===== src/rtl/genius_pkg.sv =====
// Shared definitions for the Genius game blocks: FSM state encoding, button
// count, colour one-hot codes and the last round-timer count.
package genius_pkg;

    typedef enum logic [1:0] {
        ST_IDLE    = 2'd0,
        ST_WAIT    = 2'd1,
        ST_RELEASE = 2'd2
    } state_t;

    localparam int N_BTN = 4;

    localparam logic [N_BTN-1:0] GREEN  = 4'b0001;
    localparam logic [N_BTN-1:0] RED    = 4'b0010;
    localparam logic [N_BTN-1:0] YELLOW = 4'b0100;
    localparam logic [N_BTN-1:0] BLUE   = 4'b1000;

    localparam int TIMER_LAST = 9;

endpackage


===== src/rtl/tick_div.sv =====
// Prescaler: counts 0..DIV-1 while clr is low and emits a registered one-cycle
// tick during the cycle in which the count sits at DIV-1.
module tick_div #(
    parameter int DIV = 50_000_000
) (
    input  logic CLK1,
    input  logic R,
    input  logic clr,
    output logic tick
);

    localparam int CW = (DIV > 2) ? $clog2(DIV) : 1;
    localparam logic [CW-1:0] CNT_LAST = CW'(DIV - 1);
    localparam logic [CW-1:0] CNT_PRE  = CW'(DIV - 2);

    logic [CW-1:0] cnt_r;
    logic          tick_r;

    // Tick is decoded one count early so it lines up with count DIV-1.
    always_ff @(posedge CLK1) begin
        if (R || clr) begin
            cnt_r  <= {CW{1'b0}};
            tick_r <= 1'b0;
        end else begin
            tick_r <= (cnt_r == CNT_PRE);
            if (cnt_r == CNT_LAST) begin
                cnt_r <= {CW{1'b0}};
            end else begin
                cnt_r <= cnt_r + {{(CW-1){1'b0}}, 1'b1};
            end
        end
    end

    assign tick = tick_r;

endmodule


===== src/rtl/genius_input_fsm.sv =====
// Player-input window supervisor: opens a timed window on start, drives the
// round timer, and reports exactly one of hit, miss or timeout per window.
module genius_input_fsm #(
    parameter int TICK_DIV = 50_000_000,
    parameter int N_BTN    = genius_pkg::N_BTN
) (
    input  logic             CLK1,
    input  logic             R,
    input  logic             start,
    input  logic [N_BTN-1:0] expected,
    input  logic [N_BTN-1:0] btn,
    input  logic             end_time,
    output logic             timer_R,
    output logic             timer_E,
    output logic             busy,
    output logic             hit,
    output logic             miss,
    output logic             timeout,
    output logic [N_BTN-1:0] last_btn
);

    import genius_pkg::*;

    state_t           state_r, state_nxt_s;
    logic [N_BTN-1:0] btn_q_r, exp_r, exp_nxt_s, last_btn_r, last_btn_nxt_s;
    logic [N_BTN-1:0] press_s;
    logic             hit_s, miss_s, timeout_s, pre_clr_s;
    logic             tmr_clr_r, busy_r, hit_r, miss_r, timeout_r;

    assign press_s = btn & ~btn_q_r;

    // Next-state and decision logic; a press outranks a simultaneous expiry.
    always_comb begin
        state_nxt_s    = state_r;
        exp_nxt_s      = exp_r;
        last_btn_nxt_s = last_btn_r;
        hit_s          = 1'b0;
        miss_s         = 1'b0;
        timeout_s      = 1'b0;
        case (state_r)
            ST_IDLE: begin
                if (start) begin
                    state_nxt_s = ST_WAIT;
                    exp_nxt_s   = expected;
                end else begin
                    state_nxt_s = ST_IDLE;
                end
            end
            ST_WAIT: begin
                if (press_s != {N_BTN{1'b0}}) begin
                    if (press_s == exp_r) begin
                        hit_s = 1'b1;
                    end else begin
                        miss_s = 1'b1;
                    end
                    last_btn_nxt_s = press_s;
                    state_nxt_s    = ST_RELEASE;
                end else if (end_time) begin
                    timeout_s      = 1'b1;
                    last_btn_nxt_s = {N_BTN{1'b0}};
                    state_nxt_s    = ST_IDLE;
                end else begin
                    state_nxt_s = ST_WAIT;
                end
            end
            ST_RELEASE: begin
                if (btn == {N_BTN{1'b0}}) begin
                    state_nxt_s = ST_IDLE;
                end else begin
                    state_nxt_s = ST_RELEASE;
                end
            end
            default: begin
                state_nxt_s = ST_IDLE;
            end
        endcase
    end

    // Prescaler only runs while the window stays open, so it is zero on entry
    // and its tick is already gone in the cycle after a decision.
    assign pre_clr_s = (state_r != ST_WAIT) || (state_nxt_s != ST_WAIT);

    tick_div #(
        .DIV (TICK_DIV)
    ) u_tick_div (
        .CLK1 (CLK1),
        .R    (R),
        .clr  (pre_clr_s),
        .tick (timer_E)
    );

    // State, button history and registered outputs.
    always_ff @(posedge CLK1) begin
        if (R) begin
            state_r    <= ST_IDLE;
            btn_q_r    <= {N_BTN{1'b0}};
            exp_r      <= {N_BTN{1'b0}};
            last_btn_r <= {N_BTN{1'b0}};
            tmr_clr_r  <= 1'b1;
            busy_r     <= 1'b0;
            hit_r      <= 1'b0;
            miss_r     <= 1'b0;
            timeout_r  <= 1'b0;
        end else begin
            state_r    <= state_nxt_s;
            btn_q_r    <= btn;
            exp_r      <= exp_nxt_s;
            last_btn_r <= last_btn_nxt_s;
            tmr_clr_r  <= (state_nxt_s != ST_WAIT);
            busy_r     <= (state_nxt_s != ST_IDLE);
            hit_r      <= hit_s;
            miss_r     <= miss_s;
            timeout_r  <= timeout_s;
        end
    end

    assign timer_R  = tmr_clr_r;
    assign busy     = busy_r;
    assign hit      = hit_r;
    assign miss     = miss_r;
    assign timeout  = timeout_r;
    assign last_btn = last_btn_r;

endmodule


===== config.mk =====
export PLATFORM = asap7
export DESIGN_NAME = genius_input_fsm
export DESIGN_NICKNAME = d
export VERILOG_FILES = /design/src/rtl/genius_pkg.sv /design/src/rtl/tick_div.sv /design/src/rtl/genius_input_fsm.sv
export SDC_FILE = /design/constraint.sdc
export NUM_CORES = 1
export LEC_CHECK = 0
export ABC_CLOCK_PERIOD_IN_PS = 450
export BUFFER_PORTS_ARGS = -buffer_cell BUFx2_ASAP7_75t_R
export CAP_MARGIN = 20
export CORE_ASPECT_RATIO = 0.5
export CORE_MARGIN = 1.5
export CORE_UTILIZATION = 35
export CORNER = WC
export CTS_CLUSTER_SIZE = 12
export DETAILED_ROUTE_END_ITERATION = 16
export GPL_TIMING_DRIVEN = 0
export HOLD_SLACK_MARGIN = 5.0
export PLACE_DENSITY = 0.59
export SLEW_MARGIN = 20
export SYNTH_ARGS = -nofsm -noshare
export SYNTH_HDL_FRONTEND = slang
export SYNTH_HIERARCHICAL = 1
export SYNTH_MINIMUM_KEEP_SIZE = 0
export SYNTH_SLANG_ARGS = --single-unit

===== constraint.sdc =====
# times in ps, capacitances in fF
create_clock -name CLK1 -period 450 [get_ports CLK1]
set_input_delay 90 -clock CLK1 [delete_from_list [all_inputs] [get_ports CLK1]]
set_output_delay 90 -clock CLK1 [all_outputs]
set_load 1 [all_outputs]

# ---- Yosys cells after proc, flatten, opt, wreduce, memory -nomap -nowiden
# Cells that the tools add are included.
dict set report op_classes {
  n_addsub 1
  n_eq_ne 7
  mux 10
  n_bitwise 4
  reduce_logical 12
}
# op count
set op_table {}
lappend op_table {{26-bit == test, second input constant} 2}
lappend op_table {{26-bit by 1-bit adder with 26-bit output, second input constant} 1}
lappend op_table {{4-bit two-way mux} 2}
lappend op_table {{2-bit one-hot mux with 3 select lines} 1}
lappend op_table {{3-bit OR reduction} 2}
lappend op_table {{1-bit two-way mux} 5}
lappend op_table {{4-bit AND} 1}
lappend op_table {{4-bit == test} 1}
lappend op_table {{4-bit zero test} 1}
lappend op_table {{2-bit two-way mux} 2}
lappend op_table {{2-bit by 1-bit != test with 1-bit output, second input constant} 2}
lappend op_table {{4-bit NOT} 1}
lappend op_table {{2-bit AND reduction} 2}
lappend op_table {{2-bit nonzero test} 2}
lappend op_table {{4-bit nonzero test} 1}
lappend op_table {{2-bit by 1-bit == test with 1-bit output, second input constant} 1}
lappend op_table {{2-bit == test, second input constant} 1}
lappend op_table {{2-bit zero test} 1}
lappend op_table {{1-bit logical OR} 2}
lappend op_table {{1-bit NOT} 2}
lappend op_table {{2-bit OR reduction} 1}
dict set report totals {
  reg_bits 46
  inputBits 12
  wordCells 45
}

# ---- Logic depth before layout (Yosys ltp)
# Gate-level depths: netlist (run 1).
dict set report depth {
  word_depth 9
  ltp_mapped 7
}

# ---- Modules after synthesis
# Netlist (run 1), hierarchy kept.
# module n_inst cells_per_inst area_each_um2 seq_area_each_um2
set by_module_without_submodules {}
lappend by_module_without_submodules {tick_div 1 122 17.146 7.873}
lappend by_module_without_submodules {genius_input_fsm 1 92 12.276 5.540}

# ---- Worst setup path after synthesis (run 1)
# OpenSTA, ideal clock, no wires.
dict set report synth_timing {
  kind {reg2reg}
  start {register u_tick_div.cnt_r[0]}
  end {register u_tick_div.cnt_r[25]}
  setup_ps 28.1
  arrival_ps 435.0
  required_ps 421.9
  setup_slack_ps -13.1
  path_stages_with_launch 8
  n_path_buf 2
  cell_sequence {DFFHQNx1 -> OR4x1 -> BUFx3 -> OR4x1 -> BUFx3 -> OR3x1 -> XOR2x2 -> AND2x2}
}
dict set report synth_between {
  elab_chain_len 2
  elab_cells_between_ends 3
  classes_between {add/sub: 1; eq/ne: 1; reduce/logical: 1}
}
# element line_no
set synth_rtl {}
lappend synth_rtl {{start: declaration} tick_div.sv:16} ;# logic [CW-1:0] cnt_r;
lappend synth_rtl {{start signal: assignment} tick_div.sv:22} ;# cnt_r <= {CW{1'b0}};
lappend synth_rtl {{start signal: assignment} tick_div.sv:27} ;# cnt_r <= {CW{1'b0}};
lappend synth_rtl {{start signal: assignment} tick_div.sv:29} ;# cnt_r <= cnt_r + {{(CW-1){1'b0}}, 1'b1};
lappend synth_rtl {{branches (longest 2 deep; another with 26-bit by 1-bit adder with 26-bit output)} -}
# Parallel ways; which one is timed is not known.
# A chain may end at the register's enable or synchronous reset.

# ---- Worst setup path after layout (run 1)
dict set report layout_timing {
  start {register u_tick_div.cnt_r[0]}
  end {register u_tick_div.cnt_r[23]}
}
# The elaborated chain is that of the path after synthesis.

==> results of run 1 <==
-- layout by cell type, fill, tap and decap left out, types with 2 or more instances in the layout --
| cell | n |
|---|---|
| BUFx2 | 46 |
| DFFHQNx1 | 46 |
| NAND2x1 | 24 |
| INVx1 | 20 |
| AND3x1 | 20 |
| OR3x1 | 13 |
| OR4x1 | 11 |
| AND2x2 | 10 |
| XOR2x2 | 10 |
| OAI21x1 | 7 |
| OA211x2 | 6 |
| OR2x2 | 6 |
| BUFx6f | 5 |
| BUFx4 | 5 |
| AND2x4 | 4 |
| AO21x1 | 4 |
| AOI21x1 | 4 |
| OR5x1 | 3 |
| BUFx3 | 2 |
| AND4x1 | 2 |
| BUFx4f | 2 |
| INVx3 | 2 |
-- metal layers --
layer	wire, um	vias up
M6	0	0
M3	216	74
M4	39	16
M5	12	0
M2	201	976
M7	0	-
M1	-	814
-- worst max-delay path, stage by stage, from the launching register on --
cell	delay (ps)
DFFHQNx1	88
OR4x1	61
BUFx3	33
OR4x1	71
BUFx6f	39
BUFx4f	32
OR2x2	41
OA211x2	53
BUFx6f	27
-- cells in the mapped netlist (2+ instances only) --
master	count	area share, %
OR5x1	3	1.2
BUFx6f	3	1.5
INVx1	20	3.0
DFFHQNx1	46	46
AO21x1	4	1.2
AND2x4	4	2.0
OR2x2	6	1.8
AND4x1	2	0.69
OA211x2	6	2.4
NAND2x1	24	7.1
XOR2x2	10	5.5
AND2x2	10	3.0
BUFx2	7	1.7
OAI21x1	7	2.8
BUFx3	4	1.2
AOI21x1	4	1.6
OR4x1	11	3.8
OR3x1	13	3.9
AND3x1	20	5.9
-- worst min-delay path by stage --
stage	to	start	slack, ps
after CTS	timeout	end_time	28
after global placement	u_tick_div/cnt_r[15]	u_tick_div/cnt_r[15]	97
after floorplan	timeout	end_time	93
after detailed placement	u_tick_div/cnt_r[15]	u_tick_div/cnt_r[15]	97
final	timeout	end_time	31
after global routing	timeout	end_time	26
-- per-stage QoR --
step / utilization (%) / hold slack [ps] / setup WS (ps) / setup TNS, ps
final: 43.6 / 30.5 / 6.11 / 0
after global routing: 43.6 / 26.0 / -0.809 / -0.809
after CTS: 43.0 / 28.0 / 0.979 / 0
after detailed placement: 40.4 / 97.3 / -65.1 / -870
after floorplan: - / 93.3 / -13.1 / -30.4
after global placement: 40.4 / 96.6 / -63.2 / -848
-- layout make-up --
type,instances,area (um2),area share [%]
multi-input cells,134,13.9,39.8
flip-flops and latches,46,13.4,38.4
well taps,46,1.34,3.84
inverters,20,0.875,2.50
repair buffers,41,3.11,8.89
plain buffers,14,1.53,4.38
clock buffers,6,0.627,1.79
clock inverters,2,0.146,0.417
-- power by group through the flow --
stage | clock network [mW] | logic [mW] | registers, mW
3_5_place_dp | 0 | 0.0181 | 0.104
4_1_cts | 0.0527 | 0.0183 | 0.0996
3_3_place_gp | 0 | 0.0180 | 0.104
6_report | 0.0518 | 0.0182 | 0.0995
2_1_floorplan | 0 | 0.0143 | 0.103
5_1_grt | 0.0559 | 0.0191 | 0.0996
-- sequential cells by signal, summed over array words and instances (netlist names) --
signal,count
u_tick_div/cnt_r,26
miss,1
timer_R,1
state_r,2
timeout,1
busy,1
hit,1
last_btn,4
exp_r,4
btn_q_r,4
u_tick_div/tick,1
-- logic make-up (layout without fill, tap and decap cells) --
group / after synthesis / count (layout) / synth area share [%]
simple gates: 100 / 100 / 32.4
flops: 46 / 46 / 45.6
buf+inv: 34 / 83 / 7.38
xor+xnor: 10 / 10 / 5.45
compound gates: 24 / 24 / 9.17
-- timing repair --
action / 4_1_cts / 5_1_grt
resized for setup: 4 / 2
setup buffers: 17 / 4
pin swaps: 7 / 10
endpoints found under the setup margin: 18 / 14
==> results.json, run 1 <==
{
  "status": "complete, no violations",
  "cts.htree.levels": 2,
  "synth-main-ff-cell": "DFFHQNx1",
  "worst-path-max-fanout": 6,
  "core_area_um2": 80.1,
  "crit_type": "reg2reg",
  "critical_path.startpoint_type": "flip-flop",
  "placed_area_um2": 32.4,
  "p_per_area_nw_per_um2": 4850,
  "hold_viol": 0,
  "min_period_over_period_pct": 98.6,
  "ios": 22,
  "worstReg2RegStart": "u_tick_div/cnt_r[0]",
  "stdcell_count": 309,
  "regToRegSetupSlack_ps": 6,
  "p_int_uw": 129,
  "antenna_cells": 0,
  "place_inst": 281,
  "initialDrtViolationCount": 23,
  "first_global_vias": 1777,
  "drt_wl_total_um": 469,
  "synthCells": 214,
  "grt_max_degree": 15,
  "hp-class": "in2reg",
  "vias": 1880,
  "leakagePower_nw": 471,
  "cts_buffer_depth": 2,
  "numPortBuffers": 21,
  "combPwrFrac_pct": 10.7,
  "die_h_um": 9.48,
  "drv_cap": 0,
  "crit_start": "u_tick_div/cnt_r[0]",
  "remaining_drc_errors": 0,
  "setup_violations": 0,
  "holdPathStages": 2,
  "slew_viol_final": 0,
  "cp_data_required_time_ps": 535,
  "gr-usage-m4_pct": 1.97,
  "cts_tree": "done",
  "grt-busiest-layer": "M2",
  "ys_warn_count": 33,
  "cts_buffers": 5,
  "track_usage_pct": 3.89,
  "synth_seq_cells": 46,
  "start_util_pct": 36.7,
  "post-route-min-period_ps": 444,
  "grt_overflow": 0,
  "reg2regPathDepth": 8,
  "power_uw": 170,
  "synthDistinctLibCells": 29,
  "fin_area_um2": 34.9,
  "tightest_slew_ps": 79.9,
  "syn-num-nets": 226,
  "ant_nets": 0,
  "via_per_inst": 6.08,
  "cts_hold_buf": 0,
  "cp-end-kind": "flip-flop",
  "cp-endpoint": "u_tick_div/cnt_r[23]",
  "die_x_um": 16.0,
  "seqPwrFrac_pct": 58.7,
  "fmax_mhz": 2250,
  "grt_pass1_wl_um": 775,
  "drive_above_1_share_pct": 39.9,
  "rows": 23,
  "syn_avg_cell_area_um2": 0.137,
  "num-fill-cells": 399,
  "worstPathArrival_ps": 529,
  "switching_power_uw": 40.5,
  "p_sw_share_pct": 23.9,
  "reg2reg_to": "u_tick_div/cnt_r[23]",
  "clk_latency_ps": 83,
  "slew_headroom_pct": 75.0,
  "async_flop_share_pct": 0,
  "clkPwrFrac_pct": 30.5,
  "place_hpwl_um": 338,
  "rsz0062_at_grt": "yes",
  "path_clk_slew_ps": 40,
  "routabilityCongestion": 0.500,
  "synth_area_um2": 29.4,
  "area_growth_pct": 18.7,
  "skew_ps": 5.17,
  "avgRoutedWirePerCell_um": 1.52,
  "clockRootBuffer": "BUFx4",
  "ir_worst_vdd_v": 0.00180,
  "die_area_um2": 151,
  "m3_usage_pct": 7.64,
  "grtUsagem2_pct": 8.15,
  "nNetsFinal": 274,
  "cts_sinks": 46,
  "drt_pass1_iterations": 3,
  "seq_area_frac_synth_pct": 45.6
}
No activity file was read; power rests on OpenSTA's default activity.
==> run 2: changes to the inputs <==
Settings changed: CORE_ASPECT_RATIO 0.5 to not set, RECOVER_POWER set to 100.
==> results.json, run 2 (synthesized netlist as in run 1, its figures left out) <==
{
  "status": "complete, no violations",
  "cts_buffer_depth": 2,
  "mostFrequentLayoutCells": "60 x BUFx2, 46 x DFFHQNx1, 24 x NAND2x1",
  "drt_wl_total_um": 480,
  "grt_overflow": 0,
  "power_uw": 185,
  "ant_nets": 0,
  "place_hpwl_um": 339,
  "critical_path.startpoint_type": "flip-flop",
  "fin_hold_ws_ps": 21.8,
  "grt_pass1_wl_um": 808,
  "register_area_um2": 13.4,
  "final_core_util_pct": 44.6,
  "path_clk_slew_ps": 71,
  "multiInputGateArea_um2": 14.0,
  "cp.buffers_inverters": 1,
  "cts.htree.levels": 2,
  "wl_m4_um": 36,
  "post-route-min-period_ps": 443,
  "regMostFlops": "u_tick_div/cnt_r",
  "slew_headroom_pct": 74.2,
  "setup_violations": 0,
  "initialDrtViolationCount": 38,
  "skew_ps": 10.2,
  "die_area_um2": 148,
  "area_growth_pct": 23.3,
  "via_per_inst": 5.79,
  "hold_viol": 0,
  "rows": 33,
  "avgRoutedWirePerCell_um": 1.42,
  "cts_sinks": 46,
  "cp_data_required_time_ps": 516,
  "cp_common_cell": "OR3x1",
  "cts_hold_buf": 0,
  "wl_m2_um": 201,
  "worstReg2RegStart": "u_tick_div/cnt_r[4]",
  "worstPathArrival_ps": 509,
  "numPortBuffers": 21,
  "cp-end-kind": "flip-flop",
  "crit_family": "simple AND/OR/NAND/NOR gates",
  "largest_reg_flops": 26,
  "remaining_drc_errors": 0,
  "fmax_mhz": 2260,
  "cp.depth": 6,
  "layout.cells.most_common": "BUFx2",
  "grt_max_degree": 16,
  "die_h_um": 12.2,
  "crit_chain": "OR3x1 > OR4x1 > BUFx6f > OR3x1 > XOR2x2 > AND2x2",
  "slew_viol_final": 0,
  "core_area_um2": 81.3,
  "clockRootBuffer": "BUFx2",
  "route.m3.wl_um": 231,
  "crit_type": "reg2reg",
  "worst-path-max-fanout": 7,
  "min_period_over_period_pct": 98.5,
  "rsz0062_at_grt": "yes",
  "clk_latency_ps": 85,
  "cts_tree": "done",
  "p_per_area_nw_per_um2": 5100,
  "routabilityCongestion": 0.528,
  "first_global_vias": 1881,
  "hp-class": "in2reg",
  "crit_start": "u_tick_div/cnt_r[4]",
  "num-fill-cells": 422,
  "critPathSlowestCell": "DFFHQNx1",
  "start_util_pct": 36.2,
  "vias": 1952,
  "hold_start": "end_time",
  "drv_cap": 0,
  "tightest_slew_ps": 82.6,
  "nNetsFinal": 282,
  "reg2regPathDepth": 6,
  "ir_worst_vdd_v": 0.00170,
  "ios": 22,
  "antenna_cells": 0,
  "holdPathStages": 2,
  "cpPeakStageDelay_ps": 108,
  "leakagePower_nw": 483,
  "track_usage_pct": 4.06,
  "drt_pass1_iterations": 3,
  "die_x_um": 12.2,
  "drive_above_1_share_pct": 41.7,
  "cts_buffers": 5
}
-- run 2: cell count changes in the layout (fill, tap and decap cells not counted), sizes merged --
cell,previous run,this run
BUF,61,69
AND2,14,15
INV,22,21
-- run 2: worst paths after layout --
path | endpoint | slack [ps]
worst max-delay path | u_tick_div/cnt_r[25] | 7
worst min-delay path | timeout | 22
worst min register to register | u_tick_div/cnt_r[6] | 95
worst max register to register | u_tick_div/cnt_r[25] | 7
-- run 2: final cells by class --
| class | instances | share of cell area [%] |
|---|---|---|
| clock inverters | 1 | 0.281 |
| well taps | 66 | 5.30 |
| clock buffers | 7 | 2.77 |
| inverters | 20 | 2.41 |
| repair buffers | 51 | 10.7 |
| plain buffers | 11 | 3.01 |
| multi-input cells | 135 | 38.5 |
| flip-flops and latches | 46 | 37.0 |
-- run 2: power by group --
part           internal (mW)  switching (mW)  leakage [nW]
clock                 0.0350          0.0320          20.6
sequential            0.0981         0.00143           120
combinational         0.0102         0.00782           342
total                  0.143          0.0412           483
-- run 2: timing repair --
action,in CTS,in global routing
cloned,0,2
setup buffers,16,13
pin swaps,5,15
resized for setup,3,7
endpoints found under the setup margin,19,19
-- run 2: layer usage --
layer  part of all wire (%)  global-route usage (%)
M2                       42                    8.53
M7                        0                       0
M6                        0                       0
M3                       48                    7.89
M4                      7.5                    2.05
M5                      2.3                    1.42
-- run 2: through the flow --
stage | cells | TNS (ps) | setup slack (ps) | cell area [um2]
floorplan | 214 | -30.4 | -13.1 | 29.5
global placement | 301 | -843 | -64.8 | 32.9
detailed placement | 301 | -850 | -64.3 | 32.9
CTS | 325 | -5.24 | -5.24 | 35.4
global route | 337 | -12.9 | -2.59 | 36.3
finish | 337 | 0 | 6.92 | 36.3
==> run 3: changes to the inputs <==
==> constraint.sdc (replaced) <==
# times in ps, capacitances in fF
create_clock -name CLK1 -period 450 [get_ports CLK1]
set_input_delay 45 -clock CLK1 [delete_from_list [all_inputs] [get_ports CLK1]]
set_output_delay 45 -clock CLK1 [all_outputs]
set_load 1 [all_outputs]
==> results.json, run 3 (synthesized netlist as in run 1, its figures left out) <==
{
  "grt_pass1_wl_um": 829,
  "clockRootBuffer": "BUFx2",
  "mostFrequentLayoutCells": "73 x BUFx2, 46 x DFFHQNx1, 24 x NAND2x1",
  "seqPwrFrac_pct": 50.6,
  "clk_latency_ps": 88,
  "initialDrtViolationCount": 39,
  "switching_power_uw": 42.5,
  "cp_common_cell": "OR3x1",
  "fmax_mhz": 2250,
  "reg2regPathDepth": 6,
  "reg2reg_to": "u_tick_div/cnt_r[25]",
  "drive_above_1_share_pct": 44.4,
  "track_usage_pct": 4.19,
  "leakagePower_nw": 500,
  "drv_cap": 0,
  "die_area_um2": 148,
  "ir_worst_vdd_v": 0.00202,
  "cp.depth": 6,
  "place_inst": 301,
  "cp.buffers_inverters": 1,
  "ios": 22,
  "final_core_util_pct": 46.0,
  "crit_type": "reg2reg",
  "slew_headroom_pct": 74.4,
  "clkPwrFrac_pct": 39.4,
  "worstReg2RegStart": "u_tick_div/cnt_r[5]",
  "stdcell_count": 350,
  "critical_path.startpoint_type": "flip-flop",
  "crit_start": "u_tick_div/cnt_r[5]",
  "min_period_over_period_pct": 98.7,
  "cts_tree": "done",
  "p_sw_share_pct": 21.6,
  "worstPathArrival_ps": 512,
  "drt_wl_total_um": 500,
  "cts_buffer_depth": 2,
  "grt_max_degree": 16,
  "die_x_um": 12.2,
  "crit_family": "simple AND/OR/NAND/NOR gates",
  "antenna_cells": 0,
  "ant_nets": 0,
  "numPortBuffers": 21,
  "skew_ps": 12.3,
  "vias": 1997,
  "cp_data_required_time_ps": 518,
  "die_h_um": 12.2,
  "combPwrFrac_pct": 10.0,
  "placed_area_um2": 32.9,
  "status": "complete, no violations",
  "worst-path-max-fanout": 8,
  "p_per_area_nw_per_um2": 5270,
  "nNetsFinal": 295,
  "via_per_inst": 5.71,
  "largest_reg_flops": 26,
  "hp-class": "in2reg",
  "cts_sinks": 46,
  "post-route-min-period_ps": 444,
  "start_util_pct": 36.2,
  "cts_buffers": 5,
  "layout.cells.most_common": "BUFx2",
  "rsz0062_at_grt": "yes",
  "setup-tns-final_ps": 0,
  "cts.htree.levels": 2,
  "regToRegSetupSlack_ps": 6,
  "place_hpwl_um": 331,
  "drt_pass1_iterations": 2,
  "fin_area_um2": 37.4,
  "regMostFlops": "u_tick_div/cnt_r",
  "area_growth_pct": 27.1,
  "remaining_drc_errors": 0,
  "crit_chain": "OR3x1 > OR4x1 > BUFx6f > OR3x1 > XOR2x2 > AND2x2",
  "rows": 33,
  "hold_viol": 0,
  "fin_hold_ws_ps": 16.0,
  "setup_violations": 0,
  "cp-endpoint": "u_tick_div/cnt_r[25]",
  "cpPeakStageDelay_ps": 108,
  "slew_viol_final": 0,
  "first_global_vias": 1861,
  "path_clk_slew_ps": 74,
  "routabilityCongestion": 0.529,
  "critPathSlowestCell": "DFFHQNx1",
  "core_area_um2": 81.3,
  "tightest_slew_ps": 81.8,
  "avgRoutedWirePerCell_um": 1.43,
  "p_int_uw": 154,
  "cp-end-kind": "flip-flop",
  "grt_overflow": 0
}
[run 3: changes by cell type in the layout (fill, tap and decap cells not counted)]
cell,delta
BUFx2,+13
AND2x2,+1
AND2x4,-1
BUFx10,-1
BUFx24,+1
INVx3,+1
INVx5,-1
[run 3: stage by stage]
stage / power (mW) / setup slack, ps
after floorplan: 0.118 / -13.1
after global placement: 0.122 / -34.9
after detailed placement: 0.122 / -33.6
after CTS: 0.198 / -4.16
after global routing: 0.201 / -2.17
final: 0.197 / 5.69
[run 3: final cells by class]
| type | count | area, um2 |
|---|---|---|
| Buffer | 13 | 1.39 |
| Clock buffer | 7 | 1.24 |
| Clock inverter | 1 | 0.0729 |
| Fill cell | 420 | 43.9 |
| Inverter | 20 | 0.875 |
| Multi-Input combinational cell | 135 | 13.9 |
| Sequential cell | 46 | 13.4 |
| Tap cell | 66 | 1.92 |
| Timing Repair Buffer | 62 | 4.55 |
[run 3: worst min path at each step]
stage,startpoint,endpoint,cells past startpoint
floorplan,end_time,timeout,1
global placement,end_time,timeout,2
detailed placement,end_time,timeout,2
CTS,end_time,state_r[0],4
global route,end_time,state_r[0],4
finish,end_time,state_r[0],4
[run 3: repair_timing]
item / 4_1_cts / 5_1_grt
setup buffers: 19 / 11
cloned: 1 / 0
resized for setup: 3 / 2
pin swaps: 5 / 11
hold endpoints to repair: 11 / 0
setup endpoints to repair: 19 / 12
hold buffers: 11 / 0
[run 3: worst reg2reg max path, stage delays in order, from the launching register on]
cell	delay (ps)
DFFHQNx1	108
OR3x1	70
OR4x1	79
BUFx6f	40
OR3x1	52
XOR2x2	51
AND2x2	28
[run 3: routing by layer]
layer	global-route usage, %	routed length [um]	up-vias
M7	0	0	-
M6	0	0	0
M5	1.40	12	0
M4	2.13	39	16
M3	8.14	242	76
M2	8.87	205	1048
M1	-	-	857
[run 3: power groups by stage]
stage	clock (mW)	combinational, mW	sequential, mW
after global routing	0.0806	0.0206	0.0998
after detailed placement	0	0.0182	0.104
after CTS	0.0785	0.0197	0.0997
after global placement	0	0.0181	0.104
final	0.0776	0.0196	0.0996
after floorplan	0	0.0143	0.103
